File: config.mk
export PLATFORM = asap7
export DESIGN_NAME = instr_fetch
export DESIGN_NICKNAME = d
export VERILOG_FILES = /design/src/rtl/cpu_pkg.sv /design/src/rtl/pc_reg.sv /design/src/rtl/instr_fetch.sv
export SDC_FILE = /design/constraint.sdc
export NUM_CORES = 1
export LEC_CHECK = 0
export BUFFER_PORTS_ARGS = -buffer_cell BUFx2_ASAP7_75t_R
export CORE_ASPECT_RATIO = 0.7
export CORE_MARGIN = 2
export CORE_UTILIZATION = 54
export CORNER = TC
export CTS_CLUSTER_DIAMETER = 30
export CTS_CLUSTER_SIZE = 30
export DETAILED_ROUTE_END_ITERATION = 7
export PLACE_DENSITY = 0.79
export SYNTH_ARGS = -nofsm -noshare
export SYNTH_HDL_FRONTEND = slang
export SYNTH_SLANG_ARGS = --single-unit
File: constraint.sdc
# times in ps, capacitances in fF
create_clock -name Clock -period 380 [get_ports Clock]
set_clock_uncertainty 20 [all_clocks]
set_input_delay 76 -clock Clock [delete_from_list [all_inputs] [get_ports Clock]]
set_output_delay 76 -clock Clock [all_outputs]
set_load 2 [all_outputs]
File: src/rtl/cpu_pkg.sv
// Shared CPU definitions: the fetch FSM state encoding and the datapath widths used by
// the fetch unit.
package cpu_pkg;

  localparam int MEM_ADDR_W = 9;
  localparam int WORD_W     = 32;
  localparam int OPCODE_MSB = 31;
  localparam int OPCODE_LSB = 27;

  localparam logic [3:0] FETCH_TIMEOUT_MAX = 4'd15;

  typedef enum logic [1:0] {
    FETCH_IDLE = 2'd0,
    FETCH_ADDR = 2'd1,
    FETCH_WAIT = 2'd2,
    FETCH_DONE = 2'd3
  } fetch_state_t;

endpackage

File: src/rtl/pc_reg.sv
// Program counter: a 32-bit register with parallel load and increment.
// When load and inc are both set, load wins. Increment wraps modulo 2^32.
module pc_reg
  import cpu_pkg::*;
(
  input  logic              Clock,
  input  logic              Reset,
  input  logic              load,
  input  logic [WORD_W-1:0] load_value,
  input  logic              inc,
  output logic [WORD_W-1:0] pc
);

  logic [WORD_W-1:0] pc_r;

  // PC state: asynchronous clear, then load takes priority over increment
  always_ff @(posedge Clock or posedge Reset) begin
    if (Reset) begin
      pc_r <= 32'd0;
    end else if (load) begin
      pc_r <= load_value;
    end else if (inc) begin
      pc_r <= pc_r + 32'd1;
    end else begin
      pc_r <= pc_r;
    end
  end

  assign pc = pc_r;

endmodule

File: src/rtl/instr_fetch.sv
// Instruction fetch unit: an IDLE/ADDR/WAIT/DONE FSM that reads one word from RAM into IR.
// Define FETCH_TIMEOUT_EN to abort a stalled read after FETCH_TIMEOUT_MAX wait cycles.
module instr_fetch
  import cpu_pkg::*;
(
  input  logic                  Clock,
  input  logic                  Reset,
  input  logic                  fetch_req,
  input  logic                  Stop,
  input  logic                  pc_load,
  input  logic [WORD_W-1:0]     pc_load_value,
  input  logic [WORD_W-1:0]     mem_rdata,
  input  logic                  mem_ready,
  output logic [MEM_ADDR_W-1:0] mem_addr,
  output logic                  mem_read,
  output logic [WORD_W-1:0]     IR,
  output logic                  ir_valid,
  output logic [WORD_W-1:0]     PC,
  output logic                  fetch_busy,
  output logic                  fetch_err
);

  fetch_state_t          state_r;
  fetch_state_t          next_state_s;
  logic                  pc_ld_s;
  logic                  pc_inc_s;
  logic                  addr_ld_s;
  logic                  ir_ld_s;
  logic                  timeout_s;
  logic [WORD_W-1:0]     pc_s;
  logic [MEM_ADDR_W-1:0] mem_addr_r;
  logic [WORD_W-1:0]     ir_r;
  logic                  mem_read_r;
  logic                  ir_valid_r;
  logic                  fetch_busy_r;

  pc_reg u_pc_reg (
    .Clock      (Clock),
    .Reset      (Reset),
    .load       (pc_ld_s),
    .load_value (pc_load_value),
    .inc        (pc_inc_s),
    .pc         (pc_s)
  );

  // FSM state register
  always_ff @(posedge Clock or posedge Reset) begin
    if (Reset) begin
      state_r <= FETCH_IDLE;
    end else begin
      state_r <= next_state_s;
    end
  end

  // FSM next-state logic; pc_load in IDLE blocks a fetch start in the same cycle
  always_comb begin
    next_state_s = state_r;
    case (state_r)
      FETCH_IDLE: begin
        if (!pc_load && fetch_req && !Stop) begin
          next_state_s = FETCH_ADDR;
        end else begin
          next_state_s = FETCH_IDLE;
        end
      end
      FETCH_ADDR: next_state_s = FETCH_WAIT;
      FETCH_WAIT: begin
        if (mem_ready) begin
          next_state_s = FETCH_DONE;
        end else if (timeout_s) begin
          next_state_s = FETCH_IDLE;
        end else begin
          next_state_s = FETCH_WAIT;
        end
      end
      FETCH_DONE: next_state_s = FETCH_IDLE;
      default:    next_state_s = FETCH_IDLE;
    endcase
  end

  // FSM output logic: datapath strobes for PC, address latch and IR
  always_comb begin
    pc_ld_s   = 1'b0;
    pc_inc_s  = 1'b0;
    addr_ld_s = 1'b0;
    ir_ld_s   = 1'b0;
    case (state_r)
      FETCH_IDLE: begin
        if (pc_load) begin
          pc_ld_s = 1'b1;
        end else if (fetch_req && !Stop) begin
          addr_ld_s = 1'b1;
        end else begin
          pc_ld_s   = 1'b0;
          addr_ld_s = 1'b0;
        end
      end
      FETCH_WAIT: begin
        if (mem_ready) begin
          ir_ld_s  = 1'b1;
          pc_inc_s = 1'b1;
        end else begin
          ir_ld_s  = 1'b0;
          pc_inc_s = 1'b0;
        end
      end
      default: begin
        pc_ld_s   = 1'b0;
        pc_inc_s  = 1'b0;
        addr_ld_s = 1'b0;
        ir_ld_s   = 1'b0;
      end
    endcase
  end

  // Registered outputs; ir_valid follows DONE by one edge, so it never overlaps a RAM read
  always_ff @(posedge Clock or posedge Reset) begin
    if (Reset) begin
      mem_addr_r   <= 9'd0;
      ir_r         <= 32'd0;
      mem_read_r   <= 1'b0;
      ir_valid_r   <= 1'b0;
      fetch_busy_r <= 1'b0;
    end else begin
      mem_read_r   <= (next_state_s == FETCH_ADDR) || (next_state_s == FETCH_WAIT);
      ir_valid_r   <= (state_r == FETCH_DONE);
      fetch_busy_r <= (next_state_s != FETCH_IDLE);
      if (addr_ld_s) begin
        mem_addr_r <= pc_s[MEM_ADDR_W-1:0];
      end else begin
        mem_addr_r <= mem_addr_r;
      end
      if (ir_ld_s) begin
        ir_r <= mem_rdata;
      end else begin
        ir_r <= ir_r;
      end
    end
  end

`ifdef FETCH_TIMEOUT_EN
  logic [3:0] tmo_cnt_r;
  logic       fetch_err_r;

  // Abort on the stalled wait cycle that brings the count up to FETCH_TIMEOUT_MAX
  assign timeout_s = (state_r == FETCH_WAIT) && !mem_ready &&
                     (tmo_cnt_r == (FETCH_TIMEOUT_MAX - 4'd1));

  // Wait-cycle counter (cleared on the way into WAIT) and sticky error flag
  always_ff @(posedge Clock or posedge Reset) begin
    if (Reset) begin
      tmo_cnt_r   <= 4'd0;
      fetch_err_r <= 1'b0;
    end else begin
      if (state_r == FETCH_ADDR) begin
        tmo_cnt_r <= 4'd0;
      end else if ((state_r == FETCH_WAIT) && !mem_ready) begin
        tmo_cnt_r <= tmo_cnt_r + 4'd1;
      end else begin
        tmo_cnt_r <= tmo_cnt_r;
      end
      if (timeout_s) begin
        fetch_err_r <= 1'b1;
      end else begin
        fetch_err_r <= fetch_err_r;
      end
    end
  end

  assign fetch_err = fetch_err_r;
`else
  assign timeout_s = 1'b0;
  assign fetch_err = 1'b0;
`endif

  assign mem_addr   = mem_addr_r;
  assign mem_read   = mem_read_r;
  assign IR         = ir_r;
  assign ir_valid   = ir_valid_r;
  assign PC         = pc_s;
  assign fetch_busy = fetch_busy_r;

endmodule

==> out/metrics.csv, run 1 <==
stage,metric,value,unit
outcome,status,finished clean,
global_routing,first-pass GRT wire length,2.67,mm
placed_design,DP Wirelength,1.33,mm
yosys,Syn Std Cell Area,65.5,um2
power,Max VDD drop,4.58,mV
timing,endpoints failing setup,0,
yosys,synth unique cells,36,
power,Psw,0.000578,W
worst_setup_path,Worst EP arrival,376,ps
yosys,ys async rst share,1.00,
cells_and_area,ant diodes,0,
floorplan,IO Count,147,
yosys,"Top FF cell, synth",DFFASRHQNx1,
drt,ANT nets after route,0,
global_routing,Congestion Overflow GR,0,
cells_and_area,fillcell total,627,
timing,Final Cycle Share,0.918,
worst_setup_path,Crit path required time,408,ps
timing,setup TNS,0,ps
power,leak pwr,53.4,nW
worst_setup_path,Setup crit start kind,register,
cells_and_area,"Area growth, synth to finish",25.5,%
clock_network,clock sink count,78,
timing,unrepaired setup endpoints after global routing,false,
drt,Vias,5558,
clock_network,TritonCTS clock tree,built,
worst_setup_path,Worst Setup SP,state_r[0],
placed_design,port buffer count,145,
drt,DR WL M3,774,um
clock_network,Worst-Skew Late Latency,65,ps
clock_network,CTS Root Cell,BUFx4,
yosys,post-synthesis sequential area ratio,0.451,
hold_path,type of the tightest min-delay check,in -> async,
worst_setup_path,worst-path fanout max,34,
timing,final worst-path setup slack,31.2,ps
yosys,synthesized instance count,469,
clock_network,"Hold-fix buffers, CTS",0,
clock_network,htree depth,3,
clock_network,clock slew at reported path FFs,26,ps
global_routing,vias in the first global route,4955,
drt,M2 Wirelength,634,um
power,sequential group share of total power,0.347,
power,Clk pwr share,0.115,
timing,Fmax,2.87,GHz
timing,Final min period,349,ps
cells_and_area,final net count,757,
drt,DR WL M4,238,um
floorplan,core box area,116,um2
global_routing,GRT Util Overall,0.0899,
worst_setup_path,Crit Path Category,reg -> reg,
floorplan,die height,13.2,um
floorplan,Die ar.,227,um2
power,Gate power share,0.539,
power,Pwr Total,0.00142,W
global_routing,largest net degree at the start of global routing,59,
yosys,Yosys warning total,1,
yosys,syn_area_per_cell,0.140,um2
power,internal power,0.000843,W
timing,pins over their slew limit,0,
clock_network,postcts setup bufs,0,
drt,number of DRC markers in iteration 0,132,
drt,routed vias/inst,7.33,
power,power per cell area,17300,nW/um2
timing,slew margin rel.,0.654,
clock_network,Post-CTS Resized,0,
placed_design,Worst Setup Slack post-DPL,40.9,ps
drt,drt wl/cell,2.28,um
timing,actual slew at the worst max-slew pin,111,ps
drt,Residual DRC,0,
timing,Final Hold Fails,0,
placed_design,GPL Wtd Cong,0.577,
floorplan,Initial Util,0.563,
drt,WL final,1.73,mm
power,Sw Ratio,0.407,
flow_run,number of max-cap violations,0,
clock_network,Max Root-Sink Buffers,2,
worst_setup_path,Worst R2R Start,state_r[0],
clock_network,CTS Buf Count,9,
drt,TritonRoute pass-1 iters,4,
worst_setup_path,critical path endpoint category,register,
yosys,synthesized flop and latch total,78,
floorplan,row cnt,33,
floorplan,Die Span X,17.2,um
cells_and_area,fraction of layout cells with a size suffix above 1,0.367,
[power groups by stage]
| stage | clock network [W] | logic, W | registers (W) |
|---|---|---|---|
| 6_report | 0.000163 | 0.000766 | 0.000493 |
| 5_1_grt | 0.000172 | 0.000802 | 0.000499 |
| 4_1_cts | 0.000164 | 0.000769 | 0.000492 |
| 3_5_place_dp | 0 | 0.000767 | 0.000499 |
| 3_3_place_gp | 0 | 0.000758 | 0.000497 |
| 2_1_floorplan | 0 | 0.000559 | 0.000491 |
[layer usage]
layer,global-route usage,vias up,part of all wire
M6,0,0,0
M2,0.212,2969,0.37
M4,0.0393,83,0.14
M3,0.162,504,0.45
M1,-,2002,-
M7,0,-,0
M5,0.0301,0,0.047
[final timing paths]
| kind | slack [ps] | cells after the start | endpoint |
|---|---|---|---|
| worst min-delay path | 6 | 2 | IR[22] |
| worst min register to register | 51 | 2 | mem_addr[6] |
| max in group asynchronous | 232 | 3 | u_pc_reg.pc[8] |
| min in group Clock | 10 | 3 | u_pc_reg.pc[15] |
| worst max-delay path | 31 | 4 | IR[5] |
| worst max register to register | 31 | 4 | IR[5] |
[Yosys cell counts (7+ instances only)]
| cell type | instances | share of area |
|---|---|---|
| AND3x1 | 7 | 0.0093 |
| OR5x1 | 12 | 0.021 |
| INVx1 | 84 | 0.056 |
| OR4x1 | 16 | 0.025 |
| OR3x1 | 28 | 0.037 |
| BUFx2 | 29 | 0.032 |
| NOR3x1 | 13 | 0.032 |
| NOR2x1 | 7 | 0.0093 |
| DFFASRHQNx1 | 78 | 0.45 |
| NAND2x1 | 15 | 0.020 |
| AO22x1 | 12 | 0.024 |
| OA21x2 | 42 | 0.065 |
| AO21x1 | 50 | 0.067 |
| OA211x2 | 8 | 0.014 |
| AND4x1 | 8 | 0.012 |
[cells in the final DEF, fill, tap and decap left out, drive strengths merged, types with 3 or more instances in the layout]
master	n
BUF	175
INV	89
DFFASRHQN	78
TIEHI	78
AO21	50
OA21	42
OR3	28
OR4	16
NAND2	15
NOR3	13
OR5	12
AO22	12
AND4	8
OA211	8
NOR2	7
AND3	7
OR2	6
AND2	6
AO32	6
AO221	6
OAI21	5
AND5	4
AOI22	4
NAND3	3
AO211	3
OA31	3
[cells by family after synthesis]
family / count (synthesis) / synth area share
buf+inv: 118 / 0.0986
xor+xnor: 1 / 0.00245
compound gates: 145 / 0.249
other cells: 2 / 0.00133
flops: 78 / 0.451
simple gates: 125 / 0.197
[final cells by class]
type                       instances  area [um2]  area share
clock buffer                      11        1.30      0.0158
clock inverter                     5       0.496     0.00603
inverter                          84        3.69      0.0448
multi-input combinational        271        29.4       0.358
sequential                        78        29.6       0.359
tap                               66        1.92      0.0234
tie                               79        3.46      0.0420
timing repair buffer             164        12.4       0.151
[metrics by stage]
step / hold slack [ps] / utilization / area (um2) / cells
floorplan: 54.6 / - / 68.9 / 546
global placement: 52.3 / 0.691 / 80.5 / 742
detailed placement: 52.1 / 0.691 / 80.5 / 742
CTS: 5.64 / 0.706 / 82.3 / 758
global route: 3.99 / 0.706 / 82.3 / 758
finish: 5.98 / 0.706 / 82.3 / 758
[critical path: stages (launching register included)]
cell         delay, ps
DFFASRHQNx1         94
AND2x2              59
NAND2x1             49
BUFx3               60
OA21x2              38
Power figures use the tool's default switching activity.
==> run 2, diff against run 1 <==
--- a/config.mk
+++ b/config.mk
@@ -8,12 +8,15 @@
 export BUFFER_PORTS_ARGS = -buffer_cell BUFx2_ASAP7_75t_R
 export CORE_ASPECT_RATIO = 0.7
 export CORE_MARGIN = 2
-export CORE_UTILIZATION = 54
+export CORE_UTILIZATION = 55
 export CORNER = TC
+export CTS_BUF_LIST = BUFx4_ASAP7_75t_R
 export CTS_CLUSTER_DIAMETER = 30
 export CTS_CLUSTER_SIZE = 30
 export DETAILED_ROUTE_END_ITERATION = 7
-export PLACE_DENSITY = 0.79
+export MAX_ROUTING_LAYER = M5
+export PLACE_DENSITY = 0.8
 export SYNTH_ARGS = -nofsm -noshare
 export SYNTH_HDL_FRONTEND = slang
 export SYNTH_SLANG_ARGS = --single-unit
+export TNS_END_PERCENT = 5
==> run 2 against run 1 <==
  * Die area decreased by 1.3%
  * Global-route usage increased by 3.1 points
  * Combinational power rose by 2%
  * Critical path depth is 1 higher
  * Routed wire length is 1.9% higher
  * Largest power group unchanged
  * Critical endpoint is now u_pc_reg.pc[27]
  * Non-clock buffer count rose by 6
==> out/metrics.csv, run 2 (synthesis results as in run 1) <==
stage,metric,value,unit,change
hold_path,Hold Path Origin,mem_rdata[24],,
worst_setup_path,FF-to-FF path depth,5,,+1
placed_design,DP Wirelength,1.35,mm,+1.5%
cells_and_area,"Area growth, synth to finish",25.9,%,
clock_network,CTS Root Cell,BUFx4,,
floorplan,Die ar.,224,um2,-1.3%
clock_network,Worst-Skew Late Latency,65,ps,about the same
worst_setup_path,Worst R2R Start,u_pc_reg.pc[14],,
timing,endpoints failing setup,0,,unchanged
timing,unrepaired setup endpoints after global routing,false,,
clock_network,TritonCTS clock tree,built,,
placed_design,Inst Count DP,748,,+0.81%
global_routing,GRT Util Overall,0.121,,+0.0311
worst_setup_path,worst-path fanout max,12,,-65%
outcome,status,finished clean,,
worst_setup_path,critical path endpoint category,register,,
clock_network,htree depth,3,,unchanged
drt,Vias,5611,,+0.95%
clock_network,clock slew at reported path FFs,25,ps,about the same
cells_and_area,fraction of layout cells with a size suffix above 1,0.372,,+0.00544
drt,drt wl/cell,2.30,um,+1.1%
power,power per cell area,17100,nW/um2,-0.88%
timing,Fmax,2.88,GHz,+0.56%
worst_setup_path,Setup crit start kind,register,,
drt,DR WL M4,282,um,+18%
flow_run,number of max-cap violations,0,,unchanged
floorplan,row cnt,33,,unchanged
timing,Final Cycle Share,0.913,,-0.00509
drt,WL final,1.76,mm,+1.9%
clock_network,postcts setup bufs,0,,unchanged
drt,routed vias/inst,7.34,,+0.16%
cells_and_area,Post-Layout Cell Count,764,,+0.79%
clock_network,clock sink count,78,,unchanged
drt,M2 Wirelength,625,um,-1.4%
drt,ANT nets after route,0,,unchanged
placed_design,port buffer count,145,,unchanged
clock_network,CTS Buf Count,9,,unchanged
global_routing,largest net degree at the start of global routing,48,,-19%
worst_setup_path,Reg-to-Reg End,u_pc_reg.pc[27],,
drt,Residual DRC,0,,unchanged
cells_and_area,ant diodes,0,,unchanged
worst_setup_path,Worst EP arrival,386,ps,+9 ps
cells_and_area,"commonest non-fill, non-tap cell in the layout",BUFx2,,
floorplan,core box area,115,um2,-0.83%
floorplan,Initial Util,0.568,,+0.00469
drt,number of DRC markers in iteration 0,137,,+3.8%
hold_path,hold path depth,2,,
worst_setup_path,Crit path required time,419,ps,+11 ps
floorplan,IO Count,147,,unchanged
worst_setup_path,flop2flop setup slack,33,ps,+2 ps
timing,Final min period,347,ps,-1.93 ps
cells_and_area,"commonest cells after routing, fill and taps aside","145 x BUFx2, 83 x INVx1, 78 x DFFASRHQNx1, 78 x TIEHIx1, 50 x AO21x1",,
timing,actual slew at the worst max-slew pin,155,ps,+44.1 ps
clock_network,"Hold-fix buffers, CTS",0,,unchanged
drt,TritonRoute pass-1 iters,4,,unchanged
clock_network,Max Root-Sink Buffers,2,,unchanged
floorplan,die height,13.1,um,-0.64%
timing,setup TNS,0,ps,unchanged
hold_path,Hold Path End,IR[24],,
global_routing,Congestion Overflow GR,0,,unchanged
timing,slew margin rel.,0.517,,-0.138
placed_design,GPL Wtd Cong,0.647,,+12%
clock_network,Post-CTS Resized,0,,unchanged
drt,DR WL M3,770,um,-0.52%
global_routing,first-pass GRT wire length,2.68,mm,+0.19%
floorplan,Die Span X,17.0,um,-0.70%
timing,pins over their slew limit,0,,unchanged
global_routing,vias in the first global route,5029,,+1.5%
power,Max VDD drop,4.15,mV,-9.4%
worst_setup_path,Crit Path Category,reg -> reg,,
cells_and_area,final net count,763,,+0.79%
power,leak pwr,53.8,nW,+0.63%
timing,Final Hold Fails,0,,unchanged
hold_path,type of the tightest min-delay check,in -> reg,,
==> run 2: worst max-delay path by stage <==
stage	from	slack, ps	to	depth (start not counted)
finish	u_pc_reg.pc[14]	33	u_pc_reg.pc[27]	5
detailed placement	u_pc_reg.pc[14]	41	u_pc_reg.pc[27]	5
CTS	u_pc_reg.pc[14]	37	u_pc_reg.pc[27]	5
global placement	u_pc_reg.pc[14]	46	u_pc_reg.pc[24]	5
floorplan	u_pc_reg.pc[8]	41	u_pc_reg.pc[29]	6
global route	u_pc_reg.pc[11]	28	u_pc_reg.pc[27]	5
==> run 2: per-layer routing <==
| layer | vias to the layer above | share of wire | track usage |
|---|---|---|---|
| M1 | 2014 | - | - |
| M2 | 2961 | 0.35 | 0.221 |
| M3 | 547 | 0.44 | 0.164 |
| M4 | 89 | 0.16 | 0.0429 |
| M5 | 0 | 0.047 | 0.0312 |
| M6 | 0 | 0 | - |
| M7 | - | 0 | - |
==> run 2: power by group <==
part / switching [W] / internal, W
combinational: 0.000418 / 0.000366
clock: 0.0000884 / 0.0000540
sequential: 0.0000726 / 0.000413
total: 0.000579 / 0.000833
==> run 2: final cells by class <==
class                           count  area, um2
Tie cell                           79       3.46
Clock inverter                      6      0.467
Sequential cell                    78       29.6
Clock buffer                       10       1.02
Multi-Input combinational cell    271       29.4
Tap cell                           66       1.92
Inverter                           84       3.69
Fill cell                         628       33.0
Timing Repair Buffer              170       12.9
==> run 2: worst max-delay path, stage by stage (launching register included) <==
cell and delay, ps:
DFFASRHQNx1 71, OR5x1 60, OR4x1 80, BUFx6f 44, OA211x2 34, OR3x1 30
==> run 2: through the flow <==
step	hold slack [ps]	power (W)	utilization	cell area (um2)	setup slack, ps
detailed placement	52.0	0.00128	0.701	81.0	40.7
floorplan	54.6	0.00105	-	68.9	41.0
CTS	9.04	0.00142	0.714	82.5	37.1
global route	6.21	0.00147	0.714	82.5	27.7
finish	10.6	0.00141	0.714	82.5	33.1
global placement	52.2	0.00126	0.701	81.0	45.7
==> run 3, diff against run 2 <==
--- a/config.mk
+++ b/config.mk
@@ -8,14 +8,14 @@
 export BUFFER_PORTS_ARGS = -buffer_cell BUFx2_ASAP7_75t_R
 export CORE_ASPECT_RATIO = 0.7
 export CORE_MARGIN = 2
-export CORE_UTILIZATION = 55
+export CORE_UTILIZATION = 26
 export CORNER = TC
-export CTS_BUF_LIST = BUFx4_ASAP7_75t_R
 export CTS_CLUSTER_DIAMETER = 30
 export CTS_CLUSTER_SIZE = 30
 export DETAILED_ROUTE_END_ITERATION = 7
+export GPL_TIMING_DRIVEN = 0
 export MAX_ROUTING_LAYER = M5
-export PLACE_DENSITY = 0.8
+export PLACE_DENSITY = 0.43
 export SYNTH_ARGS = -nofsm -noshare
 export SYNTH_HDL_FRONTEND = slang
 export SYNTH_SLANG_ARGS = --single-unit
==> run 3 against run 2 <==
  * Worst hold slack got worse by 1.6 ps
  * Global-route usage fell by 3.6 points
  * Non-clock buffer count rose by 12
  * Final cell count rose by 5.4%
  * Sequential cell count did not move
  * Sequential power rose by 2%
  * Core utilization fell by 37 points
  * Register-to-register slack got worse by 16 ps
  * Cell area rose by 2.8%
  * Count of clock-buffer cells in the layout rose by 2
  * Routed wire length rose by 25%
  * Largest cell class unchanged
  * Highest routed layer unchanged
==> out/metrics.csv, run 3 (synthesis results as in run 1) <==
stage,metric,value,unit,change
clock_network,clock slew at reported path FFs,27,ps,+2 ps
drt,Vias,5661,,+0.89%
timing,Fmax,2.76,GHz,-4.4%
timing,endpoints failing setup,0,,unchanged
global_routing,first-pass GRT wire length,3.20,mm,+20%
global_routing,GRT Util Overall,0.0848,,-0.0362
worst_setup_path,Crit path required time,407,ps,-12 ps
floorplan,Die ar.,397,um2,+77%
worst_setup_path,Worst EP arrival,390,ps,+4 ps
cells_and_area,Post-Layout Cell Count,805,,+5.4%
floorplan,IO Count,147,,unchanged
placed_design,Worst Setup Slack post-DPL,20.7,ps,-20.1 ps
timing,unrepaired setup endpoints after global routing,false,,
cells_and_area,"commonest non-fill, non-tap cell in the layout",BUFx2,,
timing,final worst-path setup slack,17.1,ps,-16.0 ps
drt,TritonRoute pass-1 iters,4,,unchanged
drt,number of DRC markers in iteration 0,116,,-15%
cells_and_area,fillcell total,1230,,+96%
worst_setup_path,"most used cell, CP",OR5x1,,
floorplan,Die Span X,23.0,um,+35%
drt,drt wl/cell,2.73,um,+18%
worst_setup_path,critical path endpoint category,register,,
worst_setup_path,"Slowest-stage cell, CP",DFFASRHQNx1,,
worst_setup_path,Setup crit start kind,register,,
clock_network,TritonCTS clock tree,built,,
power,Max VDD drop,3.34,mV,-19%
global_routing,vias in the first global route,5061,,+0.64%
clock_network,Post-CTS Resized,0,,unchanged
global_routing,Congestion Overflow GR,0,,unchanged
timing,pins over their slew limit,0,,unchanged
cells_and_area,fraction of layout cells with a size suffix above 1,0.382,,+0.00974
hold_path,type of the tightest min-delay check,in -> reg,,
timing,Final Cycle Share,0.955,,+0.0422
timing,Final min period,363,ps,+16.0 ps
cells_and_area,final net count,775,,+1.6%
cells_and_area,"commonest cells after routing, fill and taps aside","175 x BUFx2, 83 x INVx1, 78 x DFFASRHQNx1, 78 x TIEHIx1, 50 x AO21x1",,
cells_and_area,"Area growth, synth to finish",29.4,%,
worst_setup_path,crit-path cells,OR5x1 -> OR4x1 -> BUFx6f -> BUFx12f -> OR5x1 -> NAND3x1,,
hold_path,Hold Path Origin,pc_load_value[15],,
clock_network,postcts setup bufs,0,,unchanged
floorplan,Initial Util,0.268,,-0.300
clock_network,CTS Buf Count,9,,unchanged
worst_setup_path,worst-path fanout max,10,,-2
floorplan,row cnt,48,,+45%
placed_design,GPL Wtd Cong,0.624,,-3.6%
cells_and_area,ant diodes,0,,unchanged
worst_setup_path,CP max stage delay,89,ps,+9 ps
worst_setup_path,Worst R2R Start,u_pc_reg.pc[8],,
clock_network,CTS Root Cell,BUFx4,,
drt,DR WL M3,927,um,+20%
drt,WL final,2.20,mm,+25%
flow_run,number of max-cap violations,0,,unchanged
timing,slew margin rel.,0.723,,+0.206
drt,Residual DRC,0,,unchanged
timing,actual slew at the worst max-slew pin,88.6,ps,-66.1 ps
placed_design,DP Wirelength,1.68,mm,+25%
worst_setup_path,Crit Path Category,reg -> reg,,
clock_network,clock sink count,78,,unchanged
drt,ANT nets after route,0,,unchanged
clock_network,Worst-Skew Late Latency,67,ps,+2 ps
floorplan,core box area,245,um2,+110%
clock_network,htree depth,3,,unchanged
clock_network,Max Root-Sink Buffers,2,,unchanged
outcome,status,finished clean,,
placed_design,Inst Count DP,789,,+5.5%
timing,Final Hold Fails,0,,unchanged
drt,M2 Wirelength,973,um,+56%
power,leak pwr,56.0,nW,+4.2%
drt,routed vias/inst,7.03,,-4.2%
worst_setup_path,Worst Setup SP,u_pc_reg.pc[8],,
floorplan,die height,17.3,um,+32%
placed_design,port buffer count,145,,unchanged
global_routing,largest net degree at the start of global routing,32,,-33%
power,power per cell area,17100,nW/um2,-0.33%
drt,DR WL M4,206,um,-27%
[run 3: what timing repair did]
action	in CTS	in global routing
endpoints found under the setup margin	0	0
hold buffers	0	1
endpoints found under the hold margin	0	2
[run 3: layer usage]
layer | vias up | GRT usage | share of wire
M1 | 2037 | - | -
M6 | 0 | - | 0
M4 | 87 | 0.0290 | 0.094
M3 | 380 | 0.113 | 0.42
M7 | - | - | 0
M5 | 0 | 0.0170 | 0.041
M2 | 3157 | 0.162 | 0.44
[run 3: worst paths after layout]
path                                   end  slack (ps)  depth (start not counted)
max                        u_pc_reg.pc[29]          17                          6
max in group asynchronous  u_pc_reg.pc[10]         241                          4
min reg2reg                    mem_addr[4]          51                          2
min                        u_pc_reg.pc[15]           9                          3
min in group asynchronous      mem_addr[1]          18                          3
max reg2reg                u_pc_reg.pc[29]          17                          6
[run 3: cell type report]
| type | instances | area (um2) | area share |
|---|---|---|---|
| inverter | 84 | 3.70 | 0.0437 |
| clock inverter | 3 | 0.306 | 0.00361 |
| timing repair buffer | 148 | 11.3 | 0.133 |
| clock buffer | 12 | 1.50 | 0.0177 |
| tie | 79 | 3.46 | 0.0407 |
| tap | 96 | 2.80 | 0.0330 |
| multi-input combinational | 271 | 29.4 | 0.347 |
| buffer | 34 | 2.78 | 0.0328 |
| sequential | 78 | 29.6 | 0.349 |
[run 3: through the flow]
stage / utilization / instance area, um2 / setup TNS, ps / hold WS, ps / total power (W)
global route: 0.346 / 84.8 / 0 / 2.02 / 0.00152
CTS: 0.346 / 84.8 / 0 / 1.17 / 0.00147
floorplan: - / 68.9 / 0 / 54.6 / 0.00105
finish: 0.346 / 84.8 / 0 / 9.07 / 0.00145
detailed placement: 0.339 / 82.9 / 0 / 52.2 / 0.00130
global placement: 0.336 / 82.3 / -1077 / 52.5 / 0.00129
[run 3: power breakdown]
group	total (W)	leakage, nW	switching, W	internal, W
Combinational	0.000781	39.8	0.000418	0.000363
Sequential	0.000498	13.9	0.0000841	0.000413
Clock	0.000169	2.31	0.0000913	0.0000782
[run 3: worst max-delay path: cells and delay by family, from the launching register on]
kind,cells,cell delay (ps)
and+or+nand+nor,4,186
buffers and inverters,2,45
DFF,1,89
